$ cat src/rtl/popcount_ctrl_pkg.sv
// popcount_ctrl_pkg: shared states, core widths and width helper for the popcount neuron controller
package popcount_ctrl_pkg;
  typedef enum logic [2:0] {IDLE, LOAD, POS, NEG, RESULT} state_t;
  localparam int PC_IN_W = 22;
  localparam int PC_CNT_W = 5;
  function automatic int clog2(input int v);
    int r;
    r = 0;
    for (int i = 0; i < 31; i++) if ((1 << i) < v) r = i + 1;
    return r;
  endfunction
endpackage

$ cat src/rtl/sat_acc.sv
// sat_acc: unsigned saturating accumulator with clear and enable
module sat_acc #(parameter int ACC_W = 8) (
  input  logic             clk,
  input  logic             rst,
  input  logic             clr,
  input  logic             en,
  input  logic [ACC_W-1:0] add,
  output logic [ACC_W-1:0] acc,
  output logic [ACC_W-1:0] nxt
);
  logic [ACC_W:0] sum;
  always_comb begin
    sum = {1'b0, acc} + {1'b0, add};
    nxt = clr ? '0 : en ? (sum[ACC_W] ? '1 : sum[ACC_W-1:0]) : acc;
  end
  always_ff @(posedge clk or posedge rst)
    if (rst) acc <= '0;
    else acc <= nxt;
endmodule

$ cat src/rtl/popcount22_neuron_seq.sv
// popcount22_neuron_seq: time-shares an external popcount22 core to evaluate a multi-chunk ternary neuron
module popcount22_neuron_seq
  import popcount_ctrl_pkg::*;
#(
  parameter int CHUNKS = 4,
  parameter int ACC_W = 8
) (
  input  logic                clk,
  input  logic                rst,
  input  logic                start,
  input  logic [ACC_W:0]      thr,
  output logic                busy,
  input  logic                in_valid,
  output logic                in_ready,
  input  logic [PC_IN_W-1:0]  in_pos,
  input  logic [PC_IN_W-1:0]  in_neg,
  output logic [PC_IN_W-1:0]  pc_in,
  input  logic [PC_CNT_W-1:0] pc_cnt,
  output logic                out_valid,
  input  logic                out_ready,
  output logic [ACC_W:0]      out_sum,
  output logic                out_act
);
  localparam int CW = CHUNKS > 1 ? clog2(CHUNKS) : 1;
  state_t state;
  logic [CW-1:0] chunk_cnt;
  logic [PC_IN_W-1:0] pos_reg, neg_reg;
  logic [ACC_W:0] thr_r, diff;
  logic [ACC_W-1:0] cnt, pos_acc, neg_acc, pos_nxt, neg_nxt;
  logic clr;
  assign cnt = ACC_W'(pc_cnt);
  assign clr = state == IDLE && start;
  assign busy = state != IDLE;
  assign in_ready = state == LOAD;
  assign out_valid = state == RESULT;
  assign pc_in = state == POS ? pos_reg : state == NEG ? neg_reg : '0;
  // Uses next-state accumulator values so the result registers in the final NEG cycle.
  assign diff = {1'b0, pos_nxt} - {1'b0, neg_nxt};
  sat_acc #(.ACC_W(ACC_W)) u_pos (
    .clk(clk), .rst(rst), .clr(clr), .en(state == POS), .add(cnt), .acc(pos_acc), .nxt(pos_nxt)
  );
  sat_acc #(.ACC_W(ACC_W)) u_neg (
    .clk(clk), .rst(rst), .clr(clr), .en(state == NEG), .add(cnt), .acc(neg_acc), .nxt(neg_nxt)
  );
  always_ff @(posedge clk or posedge rst)
    if (rst) begin
      state <= IDLE;
      chunk_cnt <= '0;
      pos_reg <= '0;
      neg_reg <= '0;
      thr_r <= '0;
      out_sum <= '0;
      out_act <= 1'b0;
    end else begin
      case (state)
        IDLE: if (start) begin
          thr_r <= thr;
          chunk_cnt <= '0;
          state <= LOAD;
        end
        LOAD: if (in_valid) begin
          pos_reg <= in_pos;
          neg_reg <= in_neg;
          state <= POS;
        end
        POS: state <= NEG;
        NEG: if (chunk_cnt == CW'(CHUNKS - 1)) begin
          out_sum <= diff;
          out_act <= $signed(diff) >= $signed(thr_r);
          state <= RESULT;
        end else begin
          chunk_cnt <= chunk_cnt + CW'(1);
          state <= LOAD;
        end
        RESULT: if (out_ready) state <= IDLE;
        default: state <= IDLE;
      endcase
    end
endmodule

$ cat config.mk
export PLATFORM = ihp-sg13g2
export DESIGN_NAME = popcount22_neuron_seq
export DESIGN_NICKNAME = d
export VERILOG_FILES = /design/src/rtl/popcount_ctrl_pkg.sv /design/src/rtl/sat_acc.sv /design/src/rtl/popcount22_neuron_seq.sv
export SDC_FILE = /design/constraint.sdc
export NUM_CORES = 1
export LEC_CHECK = 0
export BUFFER_PORTS_ARGS = -buffer_cell sg13g2_buf_2
export CAP_MARGIN = 25
export CORE_MARGIN = 20
export CORE_UTILIZATION = 50
export CTS_CLUSTER_SIZE = 8
export DETAILED_ROUTE_END_ITERATION = 10
export GPL_ROUTABILITY_DRIVEN = 0
export PLACE_DENSITY = 0.73
export SYNTH_ARGS = -nofsm -noshare
export SYNTH_HDL_FRONTEND = slang
export SYNTH_SLANG_ARGS = --single-unit
$ cat constraint.sdc
create_clock -name clk -period 6.45 [get_ports clk]
set_clock_uncertainty 0.15 [all_clocks]
set_input_delay 0.645 -clock clk [delete_from_list [all_inputs] [get_ports clk]]
set_output_delay 0.645 -clock clk [all_outputs]
set_load 0.03 [all_outputs]
Yosys cells after proc, flatten, opt, wreduce, memory -nomap -nowiden
Cells that the tools add are included.

Output and inout port bits: 35. Input bits: 63. Bits in registers: 84. Logic and storage cells: 48.

Reductions and logical operators: 9. Add/subtract/negate cells: 4. Equal/unequal tests: 9. Order comparisons: 1. Muxes and demuxes: 16.

Operators with widths (number): 8-bit two-way mux (6); 22-bit two-way mux (2); 8-bit by 5-bit adder with 9-bit output (2); 3-bit one-hot mux with 5 select lines (1); 3-bit two-way mux (4); 9-bit greater-or-equal comparator (1); 8-bit by 8-bit subtractor with 9-bit output (1); 3-bit by 2-bit equality test with 1-bit output (second input constant) (2); 2-bit != test (second input constant) (3); 2-bit AND reduction (3); 3-bit AND reduction (2); 2-bit two-way mux (2); 2-bit one-hot mux with 2 select lines (1); 3-bit by 1-bit equality test with 1-bit output (second input constant) (1); 3-bit equality test (second input constant) (1); 3-bit zero test (1); 3-bit nonzero test (1); 2-bit by 1-bit adder with 2-bit output (second input constant) (1); 2-bit equality test (second input constant) (1); 2-bit by 1-bit != test with 1-bit output (second input constant) (1); 2-bit nonzero test (1); 1-bit logical AND (1).

Logic depth before layout (Yosys ltp)
Gate-level depths: netlist of the first run.

Depth in word-level cells: 6. Depth in mapped cells: 17.

By module
Synthesis of the first run repeated with hierarchy kept, for this count alone.

Cells, all modules: 530. Area total of the unflattened synthesis: 8762.5 µm².

Modules (own cells, without submodules): popcount22_neuron_seq (instances 1, cells each 326, seq. area each 3331.2 µm², area each 6139.1 µm²); sat_acc (instances 2, cells each 102, seq. area each 391.9 µm², area each 1311.7 µm²).

Worst setup path after synthesis of the first run
OpenSTA, ideal clock, no wires.

Path type: in2reg. Start point: in pc_cnt[0]. End point: reg out_act. Arrival time: 2.571 ns. Path buffers: 1. Path slack: 3.610 ns. Setup time: 0.119 ns. Stages on the path: 15. Path through: buf_8 > a21o_1 > a221oi_1 > o21ai_1 > mux2_1 > mux2_1 > xnor2_1 > o21ai_1 > or3_2 > a21o_1 > a21o_2 > xnor2_1 > a22oi_1 > a221oi_1 > nand2b_1.

Word-level cells in the longest chain between the ends: 6.

Ends and longest elaborated chain: start: declaration (line popcount22_neuron_seq.sv:18) `input logic [PC_CNT_W-1:0] pc_cnt,`; 8-bit by 5-bit adder with 9-bit output (line sat_acc.sv:13) `sum = {1'b0, acc} + {1'b0, add};`; 8-bit two-way mux (3 in a row) (line sat_acc.sv:14) `nxt = clr ? '0 : en ? (sum[ACC_W] ? '1 : sum[ACC_W-1:0]) : acc;`; 8-bit by 8-bit subtractor with 9-bit output * (line popcount22_neuron_seq.sv:38) `assign diff = {1'b0, pos_nxt} - {1'b0, neg_nxt};`; 9-bit greater-or-equal comparator * (line popcount22_neuron_seq.sv:69) `out_act <= $signed(diff) >= $signed(thr_r);`; end signal: assignment (line popcount22_neuron_seq.sv:69); end: declaration (line popcount22_neuron_seq.sv:22) `output logic out_act`.

Mark *: on every way between the ends. The rest lies on a longest branch, timed or not. A chain may end at the register's enable or synchronous reset.

Worst setup path in the final report of the first run
Start point: reg state[2]. End point: reg out_act.

Word-level cells in the longest chain between the ends: 5.

Ends and longest elaborated chain: start: declaration (line popcount22_neuron_seq.sv:25) `state_t state;`; start signal: assignment (line popcount22_neuron_seq.sv:47) `state <= IDLE;`; start signal: assignment (line popcount22_neuron_seq.sv:59) `state <= LOAD;`; start signal: assignment (line popcount22_neuron_seq.sv:64) `state <= POS;`; 3-bit by 2-bit equality test with 1-bit output (tied with other cells) (line popcount22_neuron_seq.sv:40) `.clk(clk), .rst(rst), .clr(clr), .en(state == POS), .add(cnt), .acc(pos_acc), .nxt(pos_nxt)`; 8-bit two-way mux / 1-bit logical AND (equally long branches) (line sat_acc.sv:14, popcount22_neuron_seq.sv:32); 8-bit two-way mux (line sat_acc.sv:14); 8-bit by 8-bit subtractor with 9-bit output (line popcount22_neuron_seq.sv:38); 9-bit greater-or-equal comparator (line popcount22_neuron_seq.sv:69).

Parallel ways exist; a longest one is shown, timed or not.

==> results of run 1 <==
critical path, cell delays in order (launching register included):
cell and delay, ns:
dfrbpq_1 0.23, nand3b_1 0.35, buf_1 0.23, nor3_2 0.15
nand3b_1 0.16, nand4_1 0.12, and3_1 0.20, a22oi_1 0.12
a221oi_1 0.24, or3_2 0.17, a21oi_1 0.07, nor3_1 0.19
nand2_1 0.08, a21o_1 0.12, a221oi_1 0.14, nand2b_1 0.10
cells in the mapped netlist, drive strengths merged (7+ instances only):
| library cell | number |
|---|---|
| a21o | 15 |
| a21oi | 27 |
| a221oi | 13 |
| a22oi | 29 |
| and2 | 13 |
| buf | 34 |
| dfrbpq | 84 |
| inv | 41 |
| mux2 | 59 |
| nand2 | 42 |
| nand2b | 7 |
| nand3 | 9 |
| nand4 | 9 |
| nor2 | 34 |
| nor2b | 7 |
| nor3 | 12 |
| o21ai | 34 |
| or2 | 9 |
| xnor2 | 11 |
final cells by class:
type	instances	area [um2]	share of cell area, %
Clock buffer	17	392	3.89
Clock inverter	12	65.3	0.648
Inverter	41	223	2.22
Multi-Input combinational cell	359	4080	40.5
Sequential cell	84	4120	40.8
Timing Repair Buffer	141	1200	11.9
cells by family (layout without fill, tap and decap cells):
| logic type | Yosys count | after routing |
|---|---|---|
| flip-flops | 84 | 84 |
| AO/OA/AOI/OAI | 118 | 118 |
| XOR/XNOR | 15 | 15 |
| AND/OR/NAND/NOR | 167 | 167 |
| multiplexers | 59 | 59 |
| buffers and inverters | 75 | 211 |
power groups by stage:
stage               logic (W)  clock network, W  registers, W
detailed placement   0.000951                 0       0.00113
global placement     0.000926                 0       0.00112
CTS                  0.000959          0.000342       0.00112
finish               0.000957          0.000336       0.00112
global route          0.00104          0.000362       0.00114
floorplan            0.000718                 0       0.00112
metal layers:
layer   GRT usage [%]  routed length, um  vias to the layer above
Metal3           12.1               7360                      104
Metal4          0.201                456                        0
Metal1              -                  -                     2138
Metal5              0                  0                        -
Metal2           21.8              10200                     1997
through the flow:
step | area, um2 | power [W] | cells
global placement | 9620 | 0.00205 | 625
finish | 10100 | 0.00241 | 654
global route | 10100 | 0.00254 | 654
floorplan | 8800 | 0.00184 | 518
detailed placement | 9620 | 0.00208 | 625
CTS | 10100 | 0.00242 | 654
how the worst min path moves through the flow:
stage                      startpoint                      to  slack [ns]
2_1_floorplan    thr_r[6]$_DFFE_PP0P_    thr_r[6]$_DFFE_PP0P_        0.14
3_3_place_gp   out_sum[5]$_DFFE_PP0P_  out_sum[5]$_DFFE_PP0P_        0.12
3_5_place_dp   out_sum[5]$_DFFE_PP0P_  out_sum[5]$_DFFE_PP0P_        0.13
4_1_cts        out_sum[5]$_DFFE_PP0P_  out_sum[5]$_DFFE_PP0P_        0.14
5_1_grt        out_sum[5]$_DFFE_PP0P_  out_sum[5]$_DFFE_PP0P_        0.15
6_report       out_sum[5]$_DFFE_PP0P_  out_sum[5]$_DFFE_PP0P_        0.13
==> run_results.csv, run 1 <==
group,metric,value,unit
sta,finalCriticalPeriod,2.94,ns
setup_path,critPathLaunch,"state[2]$_DFFE_PP0P_",
synth,muxShareOfSynthArea,12.2,%
drt,via_per_inst,6.48,
setup_path,timing.rr.end,"out_act$_DFFE_PP0P_",
grt,grt_max_degree,17,
drt,ant_nets,0,
sta,drv_slew,0,
setup_path,crit_path_start_kind,"register",
place,place_ws,3.22,ns
synth,synth_top_area_cell,"dfrbpq_1",
floorplanning,die_h,173,um
synth,synth_comb_area_leader,"simple AND/OR/NAND/NOR gates",
min_path,worstHoldPathCells,2,
sta,hold_viol,0,
setup_path,worst_ep_required_time,6.52,ns
cells_and_area,diodes,0,
sta,setup_tns,0,ns
cts,h-tree-depth,4,
run,cap_violations,0,
cells_and_area,fillerInstances,935,
sta,drv_fanout,1,
sta,setup_slack,3.51,ns
floorplanning,die-area,29800,um2
pwr,power.share.switching,32.0,%
setup_path,crit_fanout,8,
floorplanning,num_rows,34,
pwr,vdd_drop_max,0.00233,V
drt,drcViolationCount,0,
floorplanning,core,17000,um2
drt,route.detailed.wl_per_inst,27.6,um
min_path,hp-class,"register to register",
grt,grt_pass1_wl,27700,um
cts,cts_tree,"done",
cells_and_area,final_cell_mix,"buf_2 (97), dfrbpq_1 (84), mux2_1 (58)",
synth,synth_compound_area_share,14.3,%
cts,clock_sinks,84,
status,violations,"max-fanout violations",
cells_and_area,final_common_cell,"buf_2",
synth,syn_area_per_cell,17.0,um2
sta,setup_viol,0,
grt,gr-total-overflow,0,
synth,dominantRegCellSynth,"dfrbpq_1",
cts,clk_path_buf_depth,2,
floorplanning,tap_cells,0,
synth,synth_fp_nets,581,
synth,synth-seq-cells,84,
status,outcome,"finished with violations",
cells_and_area,areaGrowthSynthToFinish,14.5,%
floorplanning,chipWidth,173,um
setup_path,r2r_start,"state[2]$_DFFE_PP0P_",
setup_path,path_class,"register to register",
pwr,seq_power_share,46.4,%
synth,synth-xor-area-share,2.47,%
cts,clkTransAtPathRegs,0.03,ns
cts,cts_resized,0,
floorplanning,initial_core_util,51.7,%
synth,synth_cells,518,
cells_and_area,fin_util,59.2,%
sta,max_freq,341,MHz
cts,cts-root-buf,"buf_4",
cts,hold_buffers,0,
synth,synth-simple-area-share,17.4,%
pwr,switching_power,0.000772,W
drt,routed_wl,18100,um
pwr,p_per_area,240,nW/um2
pwr,p_clk_share,13.9,%
pwr,internal-power,0.00164,W
cts,clk_latency,0.33,ns
sta,rsz0062_at_grt,"false",
drt,drt_iter0_drc,268,
synth,synth_top_area_share,46.8,%
cells_and_area,drive_above_1_share,20.0,%
cts,postCtsSetupBuffers,0,
drt,dr.pass1.iters,5,
setup_path,cp.arrival,3.00,ns
sta,fin_crit_sh,45.5,%
place,io_buffers,97,
setup_path,endpoint,"out_act$_DFFE_PP0P_",
synth,ys_seq_area_share,46.8,%
floorplanning,io_pins,98,
pwr,p_leak,487,nW
grt,grt_usage,8.24,%
cells_and_area,nets,707,
sta,tightest_slew,0.377,ns
sta,whs,0.131,ns
grt,first_global_vias,4288,
sta,max_slew_margin,85.0,%
cts,cts_inserted_buffers,17,
place,place_hpwl,14500,um
synth,ys_warn_count,1,
drt,vias,4239,
synth,syn_area,8800,um2
grt,antenna_found_initial,0,
pwr,combPwrFrac,39.6,%
setup_path,ff2ff_setup_slack,3.51,ns
setup_path,r2r_cells,15,
synth,ys_types,40,
synth,synth_area_leaders,"dfrbpq_1 (47%), mux2_1 (12%), a22oi_1 (3.6%)",
setup_path,end_kind,"register",
(Power assumes the default switching activity.)
==> run 2: changes to the inputs <==
- clock period: 6.45 -> 2.9 ns (I/O delays scaled with it)
==> run_results.csv, run 2 (synthesis results as in run 1) <==
group,metric,value,unit
drt,routed_wl,18400,um
setup_path,path_cells,"buf_1 -> nand2b_1 -> nor2_1 -> a21oi_1 -> nor3_1 -> and2_1 -> a221oi_1 -> or3_2 -> a21o_1 -> a21o_2 -> o21ai_1 -> nand2_1 -> a221oi_1 -> nand2b_1",
setup_path,crit_buf_inv,1,
floorplanning,num_rows,34,
grt,grt_max_degree,17,
drt,drt_iter0_drc,226,
cts,h-tree-depth,4,
drt,via_per_inst,6.07,
pwr,vdd_drop_max,0.00568,V
setup_path,worst_ep_required_time,2.97,ns
cells_and_area,fillerInstances,850,
floorplanning,io_pins,98,
run,cap_violations,0,
sta,max_slew_margin,78.0,%
place,place_hpwl,13900,um
grt,first_global_vias,4468,
pwr,p_clk_share,13.7,%
pwr,p_leak,453,nW
sta,setup_tns,0,ns
drt,ant_nets,0,
drt,drcViolationCount,0,
cts,cts_resized,0,
setup_path,path_class,"register to register",
setup_path,max_stage_delay,0.29,ns
drt,dr.pass1.iters,4,
cells_and_area,drive_above_1_share,18.8,%
grt,grt_usage,8.52,%
cts,cts_tree,"done",
cts,cts-root-buf,"buf_4",
sta,setup_viol,0,
setup_path,end_kind,"register",
status,outcome,"finished with violations",
drt,vias,4351,
sta,drv_fanout,1,
floorplanning,chipWidth,173,um
sta,tightest_slew,0.551,ns
drt,route.detailed.wl_per_inst,25.6,um
sta,finalCriticalPeriod,2.68,ns
cells_and_area,final_cell_mix,"buf_2 (100), dfrbpq_1 (84), mux2_1 (58)",
sta,fin_crit_sh,92.5,%
sta,hold_viol,0,
drt,metal4_length,701,um
floorplanning,die_h,173,um
place,io_buffers,97,
setup_path,crit_path_start_kind,"register",
cells_and_area,diodes,0,
cts,clock_sinks,84,
status,violations,"max-fanout violations",
pwr,p_per_area,493,nW/um2
floorplanning,tap_cells,0,
cells_and_area,areaGrowthSynthToFinish,25.4,%
floorplanning,die-area,29800,um2
setup_path,crit_fanout,7,
pwr,internal-power,0.00372,W
floorplanning,core,17000,um2
cts,clk_path_buf_depth,2,
min_path,hp-class,"input port to register",
cts,clkTransAtPathRegs,0.04,ns
grt,gr-total-overflow,0,
drt,top_layer,"Metal5",
setup_path,cpMaxStageDelayCell,"nor3_1",
sta,rsz0062_at_grt,"false",
grt,grt_pass1_wl,28800,um
floorplanning,initial_core_util,51.7,%
pwr,seq_power_share,45.9,%
setup_path,critical_path.top_delay_family,"simple AND/OR/NAND/NOR gates",
drt,wl_metal2,10400,um
pwr,switching_power,0.00172,W
drt,wl_metal3,7260,um
pwr,power.share.switching,31.6,%
setup_path,cp.arrival,2.76,ns
cells_and_area,nets,770,
grt,antenna_found_initial,0,
cts,clk_latency,0.34,ns
sta,max_freq,373,MHz
sta,drv_slew,0,
cells_and_area,fin_util,64.8,%
cts,cts_inserted_buffers,17,
pwr,combPwrFrac,40.4,%
cells_and_area,final_common_cell,"buf_2",
## run 2: cell count changes in the layout (fill, tap and decap cells not counted)
cell / previous run / this run
buf_2: 97 / 100
buf_4: 1 / 2
buf_1: 44 / 49
dlygate4sd3_1: 0 / 54
## run 2: repair_timing
action                     in CTS  in global routing
hold buffers                   54                  0
setup buffers                   0                  2
setup endpoints to repair       0                  1
hold endpoints to repair       54                  0
## run 2: stage by stage
step | power [W] | setup WS (ns) | cells | cell area, um2 | hold WS (ns)
floorplan | 0.00410 | 0.415 | 518 | 8800 | 0.142
finish | 0.00544 | 0.217 | 717 | 11000 | 0.0361
global route | 0.00575 | 0.0366 | 717 | 11000 | 0.0207
detailed placement | 0.00462 | 0.0684 | 632 | 9670 | 0.127
global placement | 0.00456 | 0.0991 | 632 | 9670 | 0.123
CTS | 0.00543 | 0.200 | 715 | 11000 | 0.0291
## run 2: cell type report
class                   count  area (um2)  share of cell area, %
repair buffers            204        2160                   19.6
inverters                  41         223                   2.02
multi-input cells         359        4080                   37.0
clock buffers              17         392                   3.55
clock inverters            12        65.3                  0.592
flip-flops and latches     84        4120                   37.3
## run 2: power by group through the flow
stage                     Clock, W  Sequential (W)  Combinational, W
after floorplan                  0         0.00250           0.00160
after global placement           0         0.00249           0.00207
after detailed placement         0         0.00251           0.00211
after CTS                 0.000757         0.00249           0.00217
after global routing      0.000800         0.00254           0.00241
final                     0.000745         0.00250           0.00220
## run 2: worst min-delay path: cells and delay by family
kind	cells	cell delay (ns)
buffers and inverters	2	0.13
AOI/OAI and AO/OA	1	0.07
## run 2: worst paths after layout
path | startpoint | cells past startpoint | endpoint | slack (ns)
setup / recovery | state[1]$_DFFE_PP0P_ | 14 | out_act$_DFFE_PP0P_ | 0.22
setup reg to reg | state[1]$_DFFE_PP0P_ | 14 | out_act$_DFFE_PP0P_ | 0.22
hold / removal | start | 3 | state[0]$_DFFE_PP0P_ | 0.04
min in group asynchronous | rst | 2 | neg_reg[14]$_DFFE_PP0P_ | 0.10
hold reg to reg | out_sum[5]$_DFFE_PP0P_ | 2 | out_sum[5]$_DFFE_PP0P_ | 0.14
max in group asynchronous | rst | 5 | neg_reg[4]$_DFFE_PP0P_ | 1.79
## run 2: layer usage
layer | track usage [%] | up-vias
Metal1 | - | 2273
Metal2 | 23.2 | 1946
Metal3 | 12.1 | 130
Metal4 | 0.108 | 2
Metal5 | 0 | -
